This run uses the IHP SG13G2 PDK with a modified .lib file. The gates' delay, capacitance and power values were changed, so the results differ from those of the original IHP SG13G2. The other PDK files (.lef, .gds, wire RC) are unchanged.

===== src/rtl/axis_line_framer_if.sv =====
// AXI4-Stream bundle for the line framer: pixel data, handshake, line-end and start-of-frame flags.
interface axis_line_framer_if #(
    parameter int DATA_W = 32
) ();
    logic [DATA_W-1:0] tdata;
    logic              tvalid;
    logic              tready;
    logic              tlast;
    logic              tuser;

    modport master (output tdata, output tvalid, output tlast, output tuser, input tready);
    modport slave  (input tdata, input tvalid, input tlast, input tuser, output tready);
endinterface


===== src/rtl/axis_line_framer.sv =====
// Re-frames a disparity AXI4-Stream by pixel count into lines/frames behind a back-pressure FIFO.
// Define AXIS_LINE_FRAMER_STATS_EN to add frame_cnt and drop_cnt statistics outputs.
module axis_line_framer #(
    parameter int AXIS_TDATA_WIDTH = 32,
    parameter int IMG_WIDTH        = 640,
    parameter int IMG_HEIGHT       = 480,
    parameter int FIFO_DEPTH       = 16
) (
    input  logic                aclk,
    input  logic                aresetn,
    axis_line_framer_if.slave   s_axis,
    axis_line_framer_if.master  m_axis,
    output logic                frame_done,
    output logic                overflow,
`ifdef AXIS_LINE_FRAMER_STATS_EN
    output logic                sync_err,
    output logic [31:0]         frame_cnt,
    output logic [15:0]         drop_cnt
`else
    output logic                sync_err
`endif
);
    localparam int ADDR_W  = $clog2(FIFO_DEPTH);
    localparam int PTR_W   = ADDR_W + 1;
    localparam int X_W     = $clog2(IMG_WIDTH);
    localparam int Y_W     = (IMG_HEIGHT > 1) ? $clog2(IMG_HEIGHT) : 1;
    localparam int ENTRY_W = AXIS_TDATA_WIDTH + 2;
    localparam logic [X_W-1:0] X_MAX = X_W'(IMG_WIDTH - 1);
    localparam logic [Y_W-1:0] Y_MAX = Y_W'(IMG_HEIGHT - 1);

    typedef enum logic {IDLE, ACTIVE} state_t;

    state_t               state_q, state_d;
    logic [X_W-1:0]       x_q, x_d;
    logic [Y_W-1:0]       y_q, y_d;

    logic [ENTRY_W-1:0]   mem [FIFO_DEPTH];
    logic [PTR_W-1:0]     wr_ptr, rd_ptr, count;
    logic                 full, empty, accept, drop;

    logic                 wr_en_p0, user_p0, last_p0, done_p0, err_p0;

    logic                 vld_p1, user_p1, last_p1;
    logic [AXIS_TDATA_WIDTH-1:0] data_p1;
    logic                 pop, load;
    logic [ADDR_W-1:0]    load_idx;

    assign full   = (wr_ptr[ADDR_W] != rd_ptr[ADDR_W]) &&
                    (wr_ptr[ADDR_W-1:0] == rd_ptr[ADDR_W-1:0]);
    assign empty  = (wr_ptr == rd_ptr);
    assign count  = wr_ptr - rd_ptr;

    // Ready is held low while in reset so every output reads 0 then.
    assign s_axis.tready = aresetn & ~full;
    assign accept        = s_axis.tvalid & s_axis.tready;
    assign drop          = s_axis.tvalid & full;

    // ---- Stage p0: framing FSM tags each accepted beat at FIFO write ----
    always_ff @(posedge aclk or negedge aresetn) begin
        if (!aresetn) begin
            state_q <= IDLE;
            x_q     <= '0;
            y_q     <= '0;
        end else begin
            state_q <= state_d;
            x_q     <= x_d;
            y_q     <= y_d;
        end
    end

    always_comb begin
        state_d  = state_q;
        x_d      = x_q;
        y_d      = y_q;
        wr_en_p0 = 1'b0;
        user_p0  = 1'b0;
        last_p0  = 1'b0;
        done_p0  = 1'b0;
        err_p0   = 1'b0;
        if (accept) begin
            case (state_q)
                IDLE: begin
                    if (s_axis.tuser) begin
                        wr_en_p0 = 1'b1;
                        user_p0  = 1'b1;
                        x_d      = X_W'(1);
                        y_d      = '0;
                        state_d  = ACTIVE;
                    end
                end
                ACTIVE: begin
                    wr_en_p0 = 1'b1;
                    if (s_axis.tuser) begin
                        // Restart on an early SOF; the partial frame stays queued without a tlast.
                        user_p0 = 1'b1;
                        err_p0  = (x_q != '0) || (y_q != '0) || s_axis.tlast;
                        x_d     = X_W'(1);
                        y_d     = '0;
                    end else begin
                        last_p0 = (x_q == X_MAX);
                        err_p0  = (s_axis.tlast != last_p0);
                        if (last_p0) begin
                            x_d = '0;
                            if (y_q == Y_MAX) begin
                                done_p0 = 1'b1;
                                y_d     = '0;
                                state_d = IDLE;
                            end else begin
                                y_d = y_q + Y_W'(1);
                            end
                        end else begin
                            x_d = x_q + X_W'(1);
                        end
                    end
                end
                default: state_d = IDLE;
            endcase
        end
    end

    always_ff @(posedge aclk or negedge aresetn) begin
        if (!aresetn) begin
            frame_done <= 1'b0;
            overflow   <= 1'b0;
            sync_err   <= 1'b0;
            wr_ptr     <= '0;
        end else begin
            frame_done <= done_p0;
            overflow   <= overflow | drop;
            sync_err   <= sync_err | err_p0;
            wr_ptr     <= wr_ptr + PTR_W'(wr_en_p0);
        end
    end

    always_ff @(posedge aclk) begin
        if (wr_en_p0)
            mem[wr_ptr[ADDR_W-1:0]] <= {user_p0, last_p0, s_axis.tdata};
    end

    // ---- Stage p1: output register mirrors the FIFO head; entry leaves on handshake ----
    assign pop = vld_p1 & m_axis.tready;

    always_comb begin
        load     = 1'b0;
        load_idx = rd_ptr[ADDR_W-1:0];
        if (pop) begin
            load     = (count > PTR_W'(1));
            load_idx = rd_ptr[ADDR_W-1:0] + ADDR_W'(1);
        end else if (!vld_p1) begin
            load = ~empty;
        end
    end

    always_ff @(posedge aclk or negedge aresetn) begin
        if (!aresetn) begin
            rd_ptr  <= '0;
            vld_p1  <= 1'b0;
            user_p1 <= 1'b0;
            last_p1 <= 1'b0;
            data_p1 <= '0;
        end else begin
            rd_ptr <= rd_ptr + PTR_W'(pop);
            if (pop || !vld_p1)
                vld_p1 <= load;
            if (load)
                {user_p1, last_p1, data_p1} <= mem[load_idx];
        end
    end

    assign m_axis.tvalid = vld_p1;
    assign m_axis.tdata  = data_p1;
    assign m_axis.tlast  = last_p1;
    assign m_axis.tuser  = user_p1;

`ifdef AXIS_LINE_FRAMER_STATS_EN
    always_ff @(posedge aclk or negedge aresetn) begin
        if (!aresetn) begin
            frame_cnt <= '0;
            drop_cnt  <= '0;
        end else begin
            if (done_p0)
                frame_cnt <= frame_cnt + 32'd1;
            if (drop && drop_cnt != 16'hFFFF)
                drop_cnt <= drop_cnt + 16'd1;
        end
    end
`endif

endmodule


===== src/flat_wrapper.sv =====
// flat-port wrapper written by rule: the top's interface ports become plain ports
module axis_line_framer_flat 
#(
    parameter int AXIS_TDATA_WIDTH = 32,
    parameter int IMG_WIDTH        = 640,
    parameter int IMG_HEIGHT       = 480,
    parameter int FIFO_DEPTH       = 16
)
  (aclk, aresetn, frame_done, overflow, sync_err, s_axis_tdata, s_axis_tvalid, s_axis_tlast, s_axis_tuser, s_axis_tready, m_axis_tdata, m_axis_tvalid, m_axis_tlast, m_axis_tuser, m_axis_tready);
  axis_line_framer_if #(.DATA_W((32))) s_axis_i ();
  axis_line_framer_if #(.DATA_W((32))) m_axis_i ();
  input  logic aclk;
  input  logic aresetn;
  output logic frame_done;
  output logic overflow;
  output logic sync_err;
  input wire logic [$bits(s_axis_i.tdata)-1:0] s_axis_tdata;
  input wire logic [$bits(s_axis_i.tvalid)-1:0] s_axis_tvalid;
  input wire logic [$bits(s_axis_i.tlast)-1:0] s_axis_tlast;
  input wire logic [$bits(s_axis_i.tuser)-1:0] s_axis_tuser;
  output wire logic [$bits(s_axis_i.tready)-1:0] s_axis_tready;
  output wire logic [$bits(m_axis_i.tdata)-1:0] m_axis_tdata;
  output wire logic [$bits(m_axis_i.tvalid)-1:0] m_axis_tvalid;
  output wire logic [$bits(m_axis_i.tlast)-1:0] m_axis_tlast;
  output wire logic [$bits(m_axis_i.tuser)-1:0] m_axis_tuser;
  input wire logic [$bits(m_axis_i.tready)-1:0] m_axis_tready;
  assign s_axis_i.tdata = s_axis_tdata;
  assign s_axis_i.tvalid = s_axis_tvalid;
  assign s_axis_i.tlast = s_axis_tlast;
  assign s_axis_i.tuser = s_axis_tuser;
  assign s_axis_tready = s_axis_i.tready;
  assign m_axis_tdata = m_axis_i.tdata;
  assign m_axis_tvalid = m_axis_i.tvalid;
  assign m_axis_tlast = m_axis_i.tlast;
  assign m_axis_tuser = m_axis_i.tuser;
  assign m_axis_i.tready = m_axis_tready;
  axis_line_framer #(.AXIS_TDATA_WIDTH(AXIS_TDATA_WIDTH), .IMG_WIDTH(IMG_WIDTH), .IMG_HEIGHT(IMG_HEIGHT), .FIFO_DEPTH(FIFO_DEPTH)) u_core (.aclk(aclk), .aresetn(aresetn), .s_axis(s_axis_i), .m_axis(m_axis_i), .frame_done(frame_done), .overflow(overflow), .sync_err(sync_err));
endmodule

===== config.mk =====
export PLATFORM = ihp-sg13g2
export DESIGN_NAME = axis_line_framer_flat
export DESIGN_NICKNAME = d
export VERILOG_FILES = /design/src/rtl/axis_line_framer_if.sv /design/src/rtl/axis_line_framer.sv /design/src/flat_wrapper.sv
export SDC_FILE = /design/constraint.sdc
export NUM_CORES = 1
export LEC_CHECK = 0
export ABC_AREA = 1
export BUFFER_PORTS_ARGS = -buffer_cell sg13g2_buf_4
export CORE_ASPECT_RATIO = 1.25
export CORE_MARGIN = 20
export CORE_UTILIZATION = 28
export CTS_BUF_LIST = sg13g2_buf_8
export CTS_CLUSTER_SIZE = 7
export DETAILED_ROUTE_END_ITERATION = 6
export LIB_FILES = /design/modified/sg13g2_stdcell_typ_1p20V_25C.lib
export PLACE_DENSITY_LB_ADDON = 0.15
export REMOVE_ABC_BUFFERS = 1
export SLEW_MARGIN = 5
export SYNTH_ARGS = -nofsm -noshare
export SYNTH_HDL_FRONTEND = slang
export SYNTH_SLANG_ARGS = --single-unit

===== constraint.sdc =====
create_clock -name aclk -period 2.8 [get_ports aclk]
set_clock_uncertainty 0.15 [all_clocks]
set_input_delay 0.7 -clock aclk [delete_from_list [all_inputs] [get_ports aclk]]
set_output_delay 0.7 -clock aclk [all_outputs]
set_load 0.02 [all_outputs]

===== ihp-sg13g2_excerpts/config.mk =====
# Some lines of ihp-sg13g2/config.mk
# A value set with ?= is a default, which the design's own settings replace.
export DONT_USE_CELLS += \
sg13g2_lgcp_1 \
sg13g2_sighold \
sg13g2_slgcp_1 \
sg13g2_dfrbp_2
export MIN_ROUTING_LAYER    ?= Metal2
export MAX_ROUTING_LAYER    ?= Metal5

===== ihp-sg13g2_excerpts/tech.lef =====
# Some lines of ihp-sg13g2/lef/sg13g2_tech.lef
LAYER Metal2
  TYPE ROUTING ;
  DIRECTION VERTICAL ;
  PITCH 0.48 ;
  WIDTH 0.20 ;
END Metal2
LAYER Metal3
  TYPE ROUTING ;
  DIRECTION HORIZONTAL ;
  PITCH 0.42 ;
  WIDTH 0.20 ;
END Metal3
LAYER Metal4
  TYPE ROUTING ;
  DIRECTION VERTICAL ;
  PITCH 0.48 ;
  WIDTH 0.20 ;
END Metal4
LAYER Metal5
  TYPE ROUTING ;
  DIRECTION HORIZONTAL ;
  PITCH 0.42 ;
  WIDTH 0.20 ;
END Metal5
# Some lines of ihp-sg13g2/lef/sg13g2_stdcell.lef
SITE CoreSite
  CLASS CORE ;
  SIZE 0.48 BY 3.78 ;
END CoreSite

===== ihp-sg13g2_excerpts/setRC.tcl =====
# Some lines of ihp-sg13g2/setRC.tcl
# kohm/um and pF/um, for estimates until the routed wires are extracted.
set_layer_rc -layer Metal2 -resistance 2.53519E-03 -capacitance 1.69121E-04
set_layer_rc -layer Metal3 -resistance 1.54329E-03 -capacitance 1.82832E-04
set_layer_rc -layer Metal4 -resistance 6.31424E-04 -capacitance 1.66454E-04
set_layer_rc -layer Metal5 -resistance 6.84051E-04 -capacitance 8.57431E-05
set_wire_rc -signal -resistance 2.07259E-03 -capacitance 1.73072E-04
set_wire_rc -clock -resistance 2.48603E-03 -capacitance 1.44812E-04

===== ihp-sg13g2_excerpts/modified/cells.lib =====
/* modified .lib (not the original values) */
/* An excerpt, not the whole library; the values are the modified ones that the flow read. It holds,
   for a selection of cell families, the type with the most total area after synthesis (run 1). It
   also covers part of the worst setup path after synthesis (run 1). Some of that path's arcs have
   their delay table, with only the index points near the path's slews and loads. Further tables are
   examples, with their first few index points only. Everything else is left out. */
/* /design/modified/sg13g2_stdcell_typ_1p20V_25C.lib (modified) */
library (sg13g2_stdcell_typ_1p20V_25C) {
  delay_model : table_lookup;
  capacitive_load_unit (1,pf);
  leakage_power_unit : "1pW";
  time_unit : "1ns";
  voltage_unit : "1V";
  nom_voltage : 1.2;
  power_lut_template (POWER_7x7ds1) {
    variable_1 : input_transition_time;
    variable_2 : total_output_net_capacitance;
  }
  lu_table_template (TIMING_DELAY_7x7ds1) {
    variable_1 : input_net_transition;
    variable_2 : total_output_net_capacitance;
  }
  power_lut_template (passive_POWER_7x1ds1) {
    variable_1 : input_transition_time;
  }
  cell (sg13g2_a21oi_1) {
    area : 9.072;
    cell_leakage_power : 136.228;
    pin (Y) {
      direction : "output";
      function : "!((A1*A2)+B1)";
      timing () {
        related_pin : "A1";
        timing_sense : negative_unate;
        timing_type : combinational;
        cell_fall (TIMING_DELAY_7x7ds1) {
          index_1 ("0.0186, 0.0966");
          index_2 ("0.001, 0.0234");
          values ( \
            "0.0232974, 0.0792234", \
            "0.0404932, 0.104009" \
          );
        }
      }
      internal_power () {
        related_pin : "B1";
        rise_power (POWER_7x7ds1) {
          index_1 ("0.0186, 0.0966");
          index_2 ("0.001, 0.0234");
          values ( \
            "0.0020284, 0.00243311", \
            "0.00197463, 0.00220801" \
          );
        }
      }
    }
    pin (A1) {
      direction : "input";
      capacitance : 0.00259197;
    }
    pin (A2) {
      direction : "input";
      capacitance : 0.00262256;
    }
    pin (B1) {
      direction : "input";
      capacitance : 0.00247533;
    }
  }
  cell (sg13g2_and2_1) {
    area : 9.072;
    cell_leakage_power : 209.167;
    pin (X) {
      direction : "output";
      function : "(A*B)";
      timing () {
        related_pin : "A";
        timing_sense : positive_unate;
        timing_type : combinational;
        cell_rise (TIMING_DELAY_7x7ds1) {
          index_1 ("0.0186, 0.0966");
          index_2 ("0.001, 0.0234");
          values ( \
            "0.0596677, 0.121574", \
            "0.0886385, 0.151421" \
          );
        }
      }
    }
    pin (A) {
      direction : "input";
      capacitance : 0.00236458;
    }
    pin (B) {
      direction : "input";
      capacitance : 0.00235859;
    }
  }
  cell (sg13g2_buf_8) {
    area : 23.5872;
    cell_leakage_power : 540.298;
    pin (X) {
      direction : "output";
      function : "A";
      timing () {
        related_pin : "A";
        timing_sense : positive_unate;
        timing_type : combinational;
        cell_fall (TIMING_DELAY_7x7ds1) {
          index_1 ("0.0186, 0.0966");
          index_2 ("0.001, 0.1872, 0.312");
          values ( \
            "0.0535847, 0.109296, 0.139657", \
            "0.0851683, 0.141908, 0.17232" \
          );
        }
      }
    }
    pin (A) {
      direction : "input";
      capacitance : 0.00779486;
    }
  }
  cell (sg13g2_dfrbpq_1) {
    area : 48.9888;
    cell_leakage_power : 495.201;
    pin (Q) {
      direction : "output";
      function : "IQ";
      timing () {
        related_pin : "CLK";
        timing_sense : non_unate;
        timing_type : rising_edge;
        cell_rise (TIMING_DELAY_7x7ds1) {
          index_1 ("0.0186, 0.0966, 0.174");
          index_2 ("0.001, 0.0234, 0.039");
          values ( \
            "0.117234, 0.166167, 0.198654", \
            "0.145412, 0.194776, 0.227351", \
            "0.164664, 0.213938, 0.246503" \
          );
        }
      }
    }
    pin (CLK) {
      direction : "input";
      capacitance : 0.00202187;
      internal_power () {
        rise_power (passive_POWER_7x1ds1) {
          index_1 ("0.0186, 0.0966");
          values ( \
            "0.0165702, 0.0159907" \
          );
        }
      }
    }
    pin (D) {
      direction : "input";
      capacitance : 0.00103632;
    }
    pin (RESET_B) {
      direction : "input";
      capacitance : 0.00371326;
    }
    ff (IQ,IQN) {
      clear : "RESET_B'";
      clocked_on : "CLK";
      next_state : "D";
    }
  }
  cell (sg13g2_inv_1) {
    area : 5.4432;
    cell_leakage_power : 65.5233;
    pin (Y) {
      direction : "output";
      function : "!(A)";
      internal_power () {
        related_pin : "A";
        rise_power (POWER_7x7ds1) {
          index_1 ("0.0186, 0.0966");
          index_2 ("0.001, 0.0234, 0.039");
          values ( \
            "0.00218645, 0.00281164, 0.00280305", \
            "0.0021858, 0.00246362, 0.00257401" \
          );
        }
      }
    }
    pin (A) {
      direction : "input";
      capacitance : 0.00235131;
    }
  }
  cell (sg13g2_inv_4) {
    area : 10.8864;
    pin (Y) {
      direction : "output";
      function : "!(A)";
      timing () {
        related_pin : "A";
        timing_sense : negative_unate;
        timing_type : combinational;
        cell_fall (TIMING_DELAY_7x7ds1) {
          index_1 ("0.0186, 0.0966");
          index_2 ("0.001, 0.0936");
          values ( \
            "0.0117105, 0.0519223", \
            "0.0230258, 0.0847274" \
          );
        }
      }
    }
    pin (A) {
      direction : "input";
      capacitance : 0.0092013;
    }
  }
  cell (sg13g2_nand2_1) {
    area : 7.2576;
    cell_leakage_power : 103.182;
    pin (Y) {
      direction : "output";
      function : "!(A*B)";
    }
    pin (A) {
      direction : "input";
      capacitance : 0.00213559;
    }
    pin (B) {
      direction : "input";
      capacitance : 0.00220381;
    }
  }
  cell (sg13g2_nand2_2) {
    area : 10.8864;
    pin (Y) {
      direction : "output";
      function : "!(A*B)";
      timing () {
        related_pin : "A";
        timing_sense : negative_unate;
        timing_type : combinational;
        cell_rise (TIMING_DELAY_7x7ds1) {
          index_1 ("0.0186, 0.0966");
          index_2 ("0.001, 0.0468");
          values ( \
            "0.0202404, 0.0858262", \
            "0.0385822, 0.128058" \
          );
        }
        cell_fall (TIMING_DELAY_7x7ds1) {
          index_1 ("0.0186, 0.0966, 0.174");
          index_2 ("0.001, 0.0468, 0.078");
          values ( \
            "0.0274814, 0.127202, 0.193035", \
            "0.0481776, 0.168186, 0.234819", \
            "0.0598548, 0.203785, 0.274505" \
          );
        }
      }
    }
    pin (A) {
      direction : "input";
      capacitance : 0.0041378;
    }
    pin (B) {
      direction : "input";
      capacitance : 0.00422772;
    }
  }
  cell (sg13g2_nor2_2) {
    area : 10.8864;
    pin (Y) {
      direction : "output";
      function : "!(A+B)";
      timing () {
        related_pin : "B";
        timing_sense : negative_unate;
        timing_type : combinational;
        cell_rise (TIMING_DELAY_7x7ds1) {
          index_1 ("0.0186, 0.0966, 0.174");
          index_2 ("0.001, 0.0234, 0.039");
          values ( \
            "0.0329246, 0.105276, 0.153673", \
            "0.05468, 0.141237, 0.190721", \
            "0.0658748, 0.17131, 0.225171" \
          );
        }
      }
    }
    pin (A) {
      direction : "input";
      capacitance : 0.00528102;
    }
    pin (B) {
      direction : "input";
      capacitance : 0.00509993;
    }
  }
  cell (sg13g2_nor2b_1) {
    area : 9.072;
    cell_leakage_power : 100.299;
    pin (Y) {
      direction : "output";
      function : "!(A+!B_N)";
    }
    pin (A) {
      direction : "input";
      capacitance : 0.00266037;
    }
    pin (B_N) {
      direction : "input";
      capacitance : 0.002062;
    }
  }
  cell (sg13g2_o21ai_1) {
    area : 9.072;
    cell_leakage_power : 111.443;
    pin (Y) {
      direction : "output";
      function : "!((A1+A2)*B1)";
      timing () {
        related_pin : "A2";
        timing_sense : negative_unate;
        timing_type : combinational;
        cell_rise (TIMING_DELAY_7x7ds1) {
          index_1 ("0.0186, 0.0966, 0.174");
          index_2 ("0.001, 0.0234");
          values ( \
            "0.0497112, 0.183909", \
            "0.0747128, 0.214193", \
            "0.0922607, 0.243776" \
          );
        }
      }
    }
    pin (A1) {
      direction : "input";
      capacitance : 0.00262981;
    }
    pin (A2) {
      direction : "input";
      capacitance : 0.00260567;
    }
    pin (B1) {
      direction : "input";
      capacitance : 0.00250351;
    }
  }
  cell (sg13g2_or2_1) {
    area : 9.072;
    cell_leakage_power : 163.151;
    pin (X) {
      direction : "output";
      function : "(A+B)";
      timing () {
        related_pin : "A";
        timing_sense : positive_unate;
        timing_type : combinational;
        cell_rise (TIMING_DELAY_7x7ds1) {
          index_1 ("0.0186, 0.0966");
          index_2 ("0.001, 0.0234");
          values ( \
            "0.052421, 0.113777", \
            "0.0869833, 0.148826" \
          );
        }
      }
    }
    pin (A) {
      direction : "input";
      capacitance : 0.00190094;
    }
    pin (B) {
      direction : "input";
      capacitance : 0.00176878;
    }
  }
  cell (sg13g2_tiehi) {
    area : 7.2576;
    cell_leakage_power : 87.6798;
    pin (L_HI) {
      direction : "output";
      function : "1";
    }
  }
  cell (sg13g2_xnor2_1) {
    area : 14.5152;
    cell_leakage_power : 253.197;
    pin (Y) {
      direction : "output";
      function : "!(A^B)";
      timing () {
        related_pin : "A";
        timing_sense : non_unate;
        timing_type : combinational;
        cell_rise (TIMING_DELAY_7x7ds1) {
          index_1 ("0.0186, 0.0966");
          index_2 ("0.001, 0.0234, 0.039");
          values ( \
            "0.0467806, 0.160317, 0.237658", \
            "0.0704665, 0.187981, 0.265636" \
          );
        }
      }
    }
    pin (A) {
      direction : "input";
      capacitance : 0.00427256;
    }
    pin (B) {
      direction : "input";
      capacitance : 0.00386712;
    }
  }
}

(results with the modified .lib)
The excerpt's cells in the synthesized netlist (run 1)
{ "synth_cell_usage": {"columns": ["cell_type", "n", "area_um2"], "rows": [
  ["dfrbpq_1", 612, 29981.1],
  ["a21oi_1", 1649, 14959.7],
  ["buf_8", 80, 1887.0],
  ["inv_1", 348, 1894.2],
  ["nor2b_1", 134, 1215.6],
  ["nand2_1", 134, 972.5],
  ["o21ai_1", 85, 771.1],
  ["nand2_2", 16, 174.2],
  ["xnor2_1", 8, 116.1],
  ["nor2_2", 10, 108.9],
  ["inv_4", 4, 43.5],
  ["and2_1", 2, 18.1],
  ["or2_1", 1, 9.1],
  ["tiehi", 1, 7.3],
  ["types not in the excerpt (19)", 549, 6202.7],
  ["total", 3633, 58361.3]
]} }

Cell delays on the worst setup path before layout (run 1)
Ideal clock, no wire load.
{ "synth_launch": {"kind": "input to register", "port_arrival_ns": 0.7000} }
{ "synth_arcs": {"columns": ["cell_type", "pins", "edge_in_out", "in_slew_ns", "load_cap_pF", "cell_delay_ns", "out_arrival_ns"], "rows": [
  ["nand2_2", "A -> Y", "rise -> fall", 0.0000, 0.0097, 0.0406, 0.7406],
  ["nor2_2", "B -> Y", "fall -> rise", 0.0478, 0.0114, 0.0770, 0.8175],
  ["nand3_1", "A -> Y", "rise -> fall", 0.0728, 0.0032, 0.0752, 0.8927],
  ["buf_4", "A -> X", "fall -> fall", 0.0601, 0.0245, 0.0840, 0.9767],
  ["nand2_2", "A -> Y", "fall -> rise", 0.0295, 0.0129, 0.0407, 1.0174],
  ["inv_4", "A -> Y", "rise -> fall", 0.0398, 0.0218, 0.0251, 1.0425],
  ["buf_8", "A -> X", "fall -> fall", 0.0189, 0.0341, 0.0636, 1.1061],
  ["buf_8", "A -> X", "fall -> fall", 0.0240, 0.0272, 0.0636, 1.1697],
  ["buf_4", "A -> X", "fall -> fall", 0.0220, 0.0255, 0.0689, 1.2387],
  ["o21ai_1", "A2 -> Y", "fall -> rise", 0.0292, 0.0023, 0.0609, 1.2996],
  ["nand2_1", "B -> Y", "rise -> fall", 0.0521, 0.0026, 0.0522, 1.3518],
  ["a21oi_1", "A1 -> Y", "fall -> rise", 0.0335, 0.0026, 0.0361, 1.3878],
  ["a21oi_1", "A1 -> Y", "rise -> fall", 0.0297, 0.0026, 0.0299, 1.4177],
  ["a21oi_1", "A1 -> Y", "fall -> rise", 0.0226, 0.0010, 0.0286, 1.4462]
]} }
{ "synth_capture": {"t_arrival_ns": 1.4462, "required_ns": 2.5626, "slack_ns": 1.1164} }

(results with the modified .lib)
==> impl_metrics.toml, run 1 <==
[die]
core_area_mm2 = 0.207
total_die_area_mm2 = 0.247
floorplan.tapcells = 0
die_height_um = 550
initial_core_util = 0.282
ports = 77
dieWidth_um = 448
fp-row-count = 134

[timing]
fmax_ghz = 0.457
final_min_period_over_clock_period = 0.781
final_period_minus_worst_setup_slack_ps = 2190
pins_over_their_fanout_limit = 2
rsz0062_at_grt = "no"
timing.final.setup_violations = 0
worst_slew_margin_rel = 0.696
tightest_slew_ps = 762
timing_hold_violations_final = 0
finalMaxSlewViolations = 0
finalSetupTns_ps = 0
fin_hold_ws_ps = 36.2

[cts]
clockRootBuffer = "sg13g2_buf_8"
cts_buffers = 105
worstSkewPairLatency_ps = 340
postcts_resize_cnt = 0
htree_num_levels = 4
tritoncts = "built"
number_of_buffers_on_the_longest_clock_path = 3
postCtsSetupBuffers = 0
cts-hold-fix-buffers = 0
sink_count_of_the_clock_tree = 612
clk_pin_slew_ps = 20

[grt]
antenna_found_initial = 1
first_pass_grt_wire_length_mm = 229
globalRouteOverflowTotal = 0
grt_max_degree = 17
via_count_of_the_first_global_routing_pass = 28252
gr-usage-all-layers = 0.0822

[routing]
finalWirelength_mm = 158
postRouteAntennaNets = 0
avgViaCountPerCell = 5.96
metal2_routed_length_mm = 84.0
detail_route.first_pass.iterations = 5
metal4_length_mm = 2.14
routed_wire_length_per_instance_um = 34.4
vias = 27349
route.metal3.wl_mm = 71.3
drt_iter0_drc = 1235
drc = 0

[power]
clock_power_share = 0.133
swShare = 0.239
leakagePower_nw = 13300
finalPower_mw = 46.8
worst_ir_drop_vdd_mv = 14.9
share_comb_of_total_power = 0.273
power.net_switching_mw = 11.2
pwr-share-seq = 0.594
power_density_mw_per_mm2 = 720
internal_power_mw = 35.6

[outcome]
violations_in_the_final_reports = "fanout limit"
outcome = "finished with violations"

[logic_synthesis]
synth_cell_type_count = 33
synth_seq_cells = 612
synth_largest_area_cell = "sg13g2_dfrbpq_1"
syn-cell-area_mm2 = 0.0584
yosys_warnings = 1
dominantRegCellSynth = "sg13g2_dfrbpq_1"
ys_top_cells_by_area = "sg13g2_dfrbpq_1 (51%), sg13g2_a21oi_1 (26%), sg13g2_inv_1 (3.2%)"
postSynthAreaPerCell_um2 = 16.1
syn_inst = 3633
sequential_to_total_area_share_from_yosys_stat = 0.514
yosys.area.top_type_share = 0.514

[finish]
area_growth_from_synthesis_to_layout_pct = 11.4
fillers = 13977
layout-drive-gt1-share = 0.0760
seqCellArea_mm2 = 0.0300
fin_nets = 4607
layout_common_cells = "sg13g2_a21oi_1 (1,649), sg13g2_dfrbpq_1 (612), sg13g2_tiehi (544), sg13g2_buf_1 (486), sg13g2_inv_1 (348)"
utilization = 0.315
post_route_cell_area_mm2 = 0.0650
layout.cells.most_common = "sg13g2_a21oi_1"
multi_input_area_mm2 = 0.0206

[setup_path]
worst-endpoint-required_ps = 2880
criticalPathCategory = "flip-flop to flip-flop"
crit_arrival_ps = 2270
path_max_fanout = 8
endpoint_kind = "flip-flop"
cp-start-kind = "flip-flop"

[placed_design]
postPlaceCellArea_mm2 = 0.0623
dp_hpwl_mm = 117
place.port_buffers = 76
routabilityCongestion = 0.466

[flow_run]
timing.max_cap.violations = 0

[worst_hold_path]
min_delay_worst_type = "flip-flop to flip-flop"
power groups by stage:
stage	clock network (mW)	registers, mW	logic, mW
after floorplan	0	27.5	7.27
after global placement	0	28.0	12.8
after detailed placement	0	28.0	12.9
after CTS	6.27	27.8	12.9
after global routing	6.64	28.1	14.6
final	6.21	27.8	12.8
final timing paths:
| path | startpoint | to | slack (ps) | depth (start not counted) |
|---|---|---|---|---|
| setup reg to reg | u_core.wr_ptr[1]$_DFF_PN0_ | u_core.mem[11][7]$_DFFE_PP_ | 610 | 13 |
| max in group asynchronous | aresetn | u_core.m_axis.tdata[11]$_DFFE_PN0P_ | 1130 | 5 |
| setup / recovery | u_core.wr_ptr[1]$_DFF_PN0_ | u_core.mem[11][7]$_DFFE_PP_ | 610 | 13 |
| hold reg to reg | u_core.mem[4][30]$_DFFE_PP_ | u_core.mem[4][30]$_DFFE_PP_ | 40 | 2 |
| min in group asynchronous | aresetn | u_core.m_axis.tdata[29]$_DFFE_PN0P_ | 410 | 1 |
| hold / removal | u_core.mem[4][30]$_DFFE_PP_ | u_core.mem[4][30]$_DFFE_PP_ | 40 | 2 |
synthesized netlist by cell type, types with 4 or more instances:
| cell | count |
|---|---|
| sg13g2_xor2_1 | 4 |
| sg13g2_o21ai_1 | 85 |
| sg13g2_a21o_1 | 9 |
| sg13g2_a21oi_1 | 1649 |
| sg13g2_buf_8 | 80 |
| sg13g2_buf_16 | 30 |
| sg13g2_a22oi_1 | 19 |
| sg13g2_nand4_1 | 5 |
| sg13g2_nand2_1 | 134 |
| sg13g2_nor2_2 | 10 |
| sg13g2_buf_2 | 80 |
| sg13g2_nand3_1 | 4 |
| sg13g2_xnor2_1 | 8 |
| sg13g2_inv_4 | 4 |
| sg13g2_buf_1 | 116 |
| sg13g2_buf_4 | 65 |
| sg13g2_nand2_2 | 16 |
| sg13g2_nor2b_1 | 134 |
| sg13g2_inv_2 | 8 |
| sg13g2_nor2_1 | 158 |
| sg13g2_dfrbpq_1 | 612 |
| sg13g2_a21oi_2 | 14 |
| sg13g2_nand2b_1 | 10 |
| sg13g2_inv_1 | 348 |
| sg13g2_nor3_2 | 8 |
| sg13g2_nand3b_1 | 12 |
sequential cells by signal, indices dropped and copies added, names as in the netlist:
name and count:
u_core.x_q 10, u_core.y_q 9, u_core.state_q 1, u_core.mem 544
u_core.m_axis.tuser 1, u_core.rd_ptr 5, u_core.m_axis.tlast 1, u_core.m_axis.tvalid 1
u_core.wr_ptr 5, u_core.frame_done 1, u_core.sync_err 1, u_core.overflow 1
u_core.m_axis.tdata 32
final cells by class:
type | count | area share
tie cells | 544 | 0.0607
clock buffers | 113 | 0.0410
clock inverters | 2 | 0.000223
repair buffers | 657 | 0.0884
flip-flops and latches | 612 | 0.461
diodes | 9 | 0.000753
inverters | 360 | 0.0307
multi-input cells | 2289 | 0.317
stage by stage:
step,instances,setup WS [ps]
2_1_floorplan,3805,-3100
3_3_place_gp,4461,200
3_5_place_dp,4462,209
4_1_cts,4577,516
5_1_grt,4577,326
6_report,4586,612
worst max-delay path, stage by stage (launching register included):
cell	delay [ps]
sg13g2_dfrbpq_1	150
sg13g2_buf_1	190
sg13g2_inv_4	80
sg13g2_nand2_1	70
sg13g2_a21oi_2	40
sg13g2_nand2_2	40
sg13g2_a21oi_2	20
sg13g2_a21oi_2	50
sg13g2_nand4_1	210
sg13g2_inv_2	60
sg13g2_nand2_2	70
sg13g2_nor2_1	590
sg13g2_buf_2	300
sg13g2_a21oi_1	60
metal layers:
layer / GRT usage / share of wire
Metal3: 0.135 / 0.45
Metal2: 0.199 / 0.53
Metal4: 0.000252 / 0.014
Metal5: 0 / 0.00057
cells by family after synthesis:
logic type	after synthesis	share of synthesized area
compound gates	1777	0.279
buf+inv	731	0.133
flops	612	0.514
simple gates	500	0.0715
xor+xnor	12	0.00298
other cells	1	0.000124
(Power assumes the default switching activity.)
==> run 2, diff against run 1 <==
--- a/config.mk
+++ b/config.mk
@@ -5,7 +5,7 @@
 export SDC_FILE = /design/constraint.sdc
 export NUM_CORES = 1
 export LEC_CHECK = 0
-export ABC_AREA = 1
+export ABC_AREA = 0
 export BUFFER_PORTS_ARGS = -buffer_cell sg13g2_buf_4
 export CORE_ASPECT_RATIO = 1.25
 export CORE_MARGIN = 20
==> constraint.sdc (replaced) <==
create_clock -name aclk -period 1.85 [get_ports aclk]
set_clock_uncertainty 0.15 [all_clocks]
set_input_delay 0.4625 -clock aclk [delete_from_list [all_inputs] [get_ports aclk]]
set_output_delay 0.4625 -clock aclk [all_outputs]
set_load 0.02 [all_outputs]
(results with the modified .lib)
==> run 2 against run 1 <==
The flow still finishes with violations (fanout limit). First-iteration DRC count decreased by 37%. Highest routed layer unchanged. Synthesized area decreased by 4.6%. Wire length decreased by 20%. Flip-flop and latch count unchanged. Power increased by 43%. Combinational power increased by 34%. Via count decreased by 28%. Die area decreased by 4.2%. Critical path depth decreased by 8.
==> impl_metrics.toml, run 2 <==
[logic_synthesis]
syn-cell-area_mm2 = 0.0557
dominantRegCellSynth = "sg13g2_dfrbpq_1"
synth-compound-area-share = 0.0483
ys_top_cells_by_area = "sg13g2_dfrbpq_1 (54%), sg13g2_mux2_1 (19%), sg13g2_mux4_1 (11%)"
synth_cell_type_count = 31
syn_inst = 2274
synth_largest_area_cell = "sg13g2_dfrbpq_1"
yosys-mux-area-fraction = 0.299
synth_common_cells = "sg13g2_dfrbpq_1 (612), sg13g2_mux2_1 (576), sg13g2_mux4_1 (163)"
synth-xor-area-share = 0.00625
synth_simple_gate_area_frac = 0.0520
largest_family_of_logic_cells_by_synthesized_area = "multiplexers"
sequential_to_total_area_share_from_yosys_stat = 0.538
yosys.area.top_type_share = 0.538
yosys_warnings = 1
postSynthAreaPerCell_um2 = 24.5
synth_seq_cells = 612
post-synth-top-count-cell = "sg13g2_dfrbpq_1"

[setup_path]
cp-start-kind = "flip-flop"
path_max_fanout = 6
criticalPathCategory = "flip-flop to output pin"
reg2reg_setup_slack_ps = 120
crit_arrival_ps = 1130
endpoint_kind = "output pin"
worst-endpoint-required_ps = 1240

[die]
fp-row-count = 131
dieWidth_um = 439
total_die_area_mm2 = 0.236
floorplan.tapcells = 0
initial_core_util = 0.282
die_height_um = 539
core_area_mm2 = 0.197
ports = 77

[placed_design]
place.port_buffers = 76
dp_hpwl_mm = 92.3
routabilityCongestion = 0.462

[routing]
finalWirelength_mm = 125
drc = 0
metal2_routed_length_mm = 66.3
avgViaCountPerCell = 6.26
drt_iter0_drc = 772
metal4_length_mm = 1.09
route.metal3.wl_mm = 58.0
postRouteAntennaNets = 0
detail_route.first_pass.iterations = 4
routed_wire_length_per_instance_um = 39.8
vias = 19724
top_routing_layer_in_use = "Metal5"

[timing]
final_period_minus_worst_setup_slack_ps = 1740
fmax_ghz = 0.575
worst_slew_margin_rel = 0.847
finalMaxSlewViolations = 0
tightest_slew_ps = 383
pins_over_their_fanout_limit = 1
timing_hold_violations_final = 0
final_min_period_over_clock_period = 0.941
timing.final.setup_violations = 0

[cts]
sink_count_of_the_clock_tree = 612
tritoncts = "built"
worstSkewPairLatency_ps = 330
htree_num_levels = 4
cts_buffers = 105
clk_pin_slew_ps = 30
clockRootBuffer = "sg13g2_buf_8"
number_of_buffers_on_the_longest_clock_path = 3

[power]
leakagePower_nw = 12600
worst_ir_drop_vdd_mv = 65.7
power_density_mw_per_mm2 = 1030
finalPower_mw = 66.8

[outcome]
outcome = "finished with violations"
violations_in_the_final_reports = "fanout limit"

[finish]
layout-drive-gt1-share = 0.121
fillers = 12393
layout_common_cells = "sg13g2_dfrbpq_1 (609), sg13g2_mux2_1 (576), sg13g2_tiehi (544), sg13g2_buf_1 (229), sg13g2_buf_8 (169)"
fin_nets = 3180
layout.cells.most_common = "sg13g2_dfrbpq_1"
insertedDiodeCount = 0
area_growth_from_synthesis_to_layout_pct = 16.6
largest_register_ff_count = 544
utilization = 0.329

[flow_run]
timing.max_cap.violations = 0

[grt]
antenna_found_initial = 0
globalRouteOverflowTotal = 0
grt_max_degree = 17
via_count_of_the_first_global_routing_pass = 21688
first_pass_grt_wire_length_mm = 181
gr-usage-all-layers = 0.0687

[worst_hold_path]
min_delay_worst_type = "flip-flop to flip-flop"
-- run 2: stage by stage --
stage / hold WS (ps) / instance area (µm²) / setup WS (ps) / setup TNS (ps) / cells
2_1_floorplan: 45.2 / 56700 / -2900 / -1161270 / 2543
3_3_place_gp: 55.4 / 62200 / -154 / -1570 / 3029
3_5_place_dp: 55.6 / 62200 / -142 / -1590 / 3029
4_1_cts: 57.1 / 64900 / 1.19 / 0 / 3146
5_1_grt: 36.6 / 65000 / -19.0 / -19.0 / 3152
6_report: 56.2 / 65000 / 110 / 0 / 3152
-- run 2: layout make-up --
type,instances,area [µm²],area share
Sequential cell,612,30000,0.462
Clock buffer,113,2670,0.0410
Timing Repair Buffer,492,5610,0.0864
Inverter,25,136,0.00209
Clock inverter,4,21.8,0.000335
Multi-Input combinational cell,1362,22600,0.348
Tie cell,544,3950,0.0608
-- run 2: routing by layer --
metal   up-vias  track usage
Metal1    10206            -
Metal2     9360        0.161
Metal3      156        0.117
Metal4        2    0.0000702
Metal5        -            0
-- run 2: power breakdown --
part           internal [mW]  switching [mW]  total (mW)
logic                   10.8            6.37        17.2
registers               38.2            2.12        40.4
clock network           6.06            3.20        9.27
-- run 2: path summary, 6_finish.rpt --
path                                            start                             endpoint  depth (start not counted)
max                        u_core.rd_ptr[0]$_DFF_PN0_                        s_axis_tready                          5
min                        u_core.wr_ptr[4]$_DFF_PN0_           u_core.wr_ptr[4]$_DFF_PN0_                          1
max in group asynchronous                     aresetn  u_core.m_axis.tdata[24]$_DFFE_PN0P_                          4
max reg2reg                u_core.rd_ptr[0]$_DFF_PN0_          u_core.mem[5][17]$_DFFE_PP_                          9
min reg2reg                u_core.wr_ptr[4]$_DFF_PN0_           u_core.wr_ptr[4]$_DFF_PN0_                          1
min in group asynchronous                     aresetn  u_core.m_axis.tdata[19]$_DFFE_PN0P_                          3
-- run 2: cells by family after synthesis --
family	after synthesis
xor gates and xnor gates	24
other	1
muxes	739
AOI/OAI and AO/OA	268
DFF	612
and+or+nand+nor	331
buffers and inverters	299
-- run 2: what timing repair did --
| action | in CTS | in global routing |
|---|---|---|
| setup endpoints to repair | 0 | 1 |
| resized for setup | 0 | 4 |
| setup buffers | 0 | 6 |
| hold buffers | 0 | 0 |
-- run 2: worst max-delay path, cell delays in order, from the launching register on --
cell and delay [ps]:
sg13g2_dfrbpq_1 170, sg13g2_xor2_1 110, sg13g2_nor4_2 260, sg13g2_buf_2 140
sg13g2_a21oi_1 40, sg13g2_buf_4 80
==> run 3, diff against run 2 <==
--- a/config.mk
+++ b/config.mk
@@ -10,7 +10,6 @@
 export CORE_ASPECT_RATIO = 1.25
 export CORE_MARGIN = 20
 export CORE_UTILIZATION = 28
-export CTS_BUF_LIST = sg13g2_buf_8
 export CTS_CLUSTER_SIZE = 7
 export DETAILED_ROUTE_END_ITERATION = 6
 export LIB_FILES = /design/modified/sg13g2_stdcell_typ_1p20V_25C.lib
(results with the modified .lib)
==> run 3 against run 2 <==
The run still ends with fanout limit unresolved. Wire length increased by 0.15%. Hold slack better by 0.96 ps. Clock-buffer cell count did not move. Flip-flop and latch count unchanged. First-iteration DRC count down 6.0%. Via count shrank 0.21%. Global-route usage about the same. Core utilization rose by 1.2 points. Critical path depth is the same. Combinational power about the same. Power rose by 9.9%.
==> impl_metrics.toml, run 3 (synthesis gave the netlist of run 2 again) <==
[outcome]
outcome = "finished with violations"
violations_in_the_final_reports = "fanout limit"

[routing]
avgViaCountPerCell = 6.26
route.metal3.wl_mm = 58.0
postRouteAntennaNets = 0
drt_iter0_drc = 726
metal4_length_mm = 1.17
drc = 0
finalWirelength_mm = 126
vias = 19683
routed_wire_length_per_instance_um = 39.9
detail_route.first_pass.iterations = 5
metal2_routed_length_mm = 66.4

[die]
floorplan.tapcells = 0
dieWidth_um = 439
fp-row-count = 131
initial_core_util = 0.282
ports = 77
total_die_area_mm2 = 0.236
core_area_mm2 = 0.197
die_height_um = 539

[grt]
antenna_found_initial = 0
grt_max_degree = 17
first_pass_grt_wire_length_mm = 182
globalRouteOverflowTotal = 0
gr-usage-all-layers = 0.0689
via_count_of_the_first_global_routing_pass = 21684

[power]
power_density_mw_per_mm2 = 1090
worst_ir_drop_vdd_mv = 17.3
leakagePower_nw = 12500
finalPower_mw = 73.4

[finish]
area_growth_from_synthesis_to_layout_pct = 21.0
utilization = 0.342
layout_common_cells = "sg13g2_dfrbpq_1 (612), sg13g2_mux2_1 (576), sg13g2_tiehi (544), sg13g2_buf_1 (224), sg13g2_mux4_1 (163)"
final_cell_count_no_fill = 3144
layout.cells.most_common = "sg13g2_dfrbpq_1"
post_route_cell_area_mm2 = 0.0674
largest_register_ff_count = 544
layout-drive-gt1-share = 0.121
insertedDiodeCount = 0
fin_nets = 3175

[setup_path]
endpoint_kind = "output pin"
path_max_fanout = 8
worst_r2r_startpoint = "u_core.rd_ptr[1]$_DFF_PN0_"
worst-endpoint-required_ps = 1240
critPathMaxStageDelay_ps = 250
master_of_the_slowest_instance_on_the_critical_path = "sg13g2_nor4_2"
r2r-end = "u_core.mem[5][5]$_DFFE_PP_"
critical_path.endpoint = "s_axis_tready"
cp-start-kind = "flip-flop"
ff2ff_path_depth = 8
criticalPathCategory = "flip-flop to output pin"
worst-path-buf-inv = 2
crit_arrival_ps = 1090
critical_path.cell_chain = "xor2_1 > nor4_2 > buf_2 > a21oi_1 > buf_4"
setup.worst_path.start = "u_core.rd_ptr[1]$_DFF_PN0_"
cell_count_along_the_critical_path = 5
reg2reg_setup_slack_ps = 160
crit_family = "simple AND/OR/NAND/NOR gates"

[cts]
tritoncts = "built"
cts-hold-fix-buffers = 0
sink_count_of_the_clock_tree = 612
clk_pin_slew_ps = 20
worstSkewPairLatency_ps = 290
cts_buffers = 105
htree_num_levels = 4
number_of_buffers_on_the_longest_clock_path = 3
clockRootBuffer = "sg13g2_buf_16"

[timing]
timing_hold_violations_final = 0
rsz0062_at_grt = "no"
worst_slew_margin_rel = 0.847
pins_over_their_fanout_limit = 1
fmax_ghz = 0.586
timing.final.setup_violations = 0
tightest_slew_ps = 384
final_period_minus_worst_setup_slack_ps = 1710
finalSetupTns_ps = 0
finalMaxSlewViolations = 0
final_min_period_over_clock_period = 0.923

[placed_design]
place.port_buffers = 76
numPlacedInstances = 3029
routabilityCongestion = 0.462
postPlaceCellArea_mm2 = 0.0622
dp_hpwl_mm = 92.3

[flow_run]
timing.max_cap.violations = 0

[worst_hold_path]
min_delay_worst_type = "flip-flop to flip-flop"
## run 3: layout make-up
type	instances	area [µm²]
Fill cell	12183	130000
Sequential cell	612	30000
Multi-Input combinational cell	1362	22600
Timing Repair Buffer	487	5580
Clock buffer	113	5130
Tie cell	544	3950
Inverter	25	136
Clock inverter	1	10.9
## run 3: what timing repair did
item                                    4_1_cts  5_1_grt
endpoints found under the setup margin        0        2
gates resized for setup                       0        1
setup buffers                                 0        1
## run 3: through the flow
step / setup slack, ps / hold WS, ps
CTS: 34.5 / 58.2
global placement: -154 / 55.4
global route: 2.49 / 68.4
finish: 143 / 57.2
detailed placement: -142 / 55.6
floorplan: -2900 / 45.2
## run 3: worst register-to-register path, stage by stage (launching register included)
cell and delay, ps:
sg13g2_dfrbpq_1 200, sg13g2_xor2_1 110, sg13g2_nor4_2 250, sg13g2_a221oi_1 110
sg13g2_and3_1 160, sg13g2_nand2_1 100, sg13g2_buf_4 150, sg13g2_buf_1 180
sg13g2_mux2_1 200
## run 3: power by group
| part | internal [mW] | total [mW] | switching, mW |
|---|---|---|---|
| combinational | 10.8 | 17.1 | 6.35 |
| sequential | 38.3 | 40.4 | 2.13 |
| clock | 12.0 | 15.9 | 3.90 |
| total | 61.0 | 73.4 | 12.4 |
## run 3: worst min path at each step
| stage | from | end | slack, ps | cells past startpoint |
|---|---|---|---|---|
| 2_1_floorplan | u_core.wr_ptr[4]$_DFF_PN0_ | u_core.wr_ptr[4]$_DFF_PN0_ | 50 | 1 |
| 3_3_place_gp | u_core.mem[8][32]$_DFFE_PP_ | u_core.mem[8][32]$_DFFE_PP_ | 60 | 2 |
| 3_5_place_dp | u_core.rd_ptr[4]$_DFF_PN0_ | u_core.rd_ptr[4]$_DFF_PN0_ | 60 | 1 |
| 4_1_cts | u_core.wr_ptr[4]$_DFF_PN0_ | u_core.wr_ptr[4]$_DFF_PN0_ | 60 | 1 |
| 5_1_grt | u_core.rd_ptr[4]$_DFF_PN0_ | u_core.rd_ptr[4]$_DFF_PN0_ | 70 | 1 |
| 6_report | u_core.wr_ptr[4]$_DFF_PN0_ | u_core.wr_ptr[4]$_DFF_PN0_ | 60 | 1 |
## run 3: per-layer routing
layer	up-vias	global-route usage	share of wire
Metal5	-	0	0.00046
Metal4	2	0.0000702	0.0093
Metal3	194	0.117	0.46
Metal2	9284	0.162	0.53
Metal1	10203	-	-
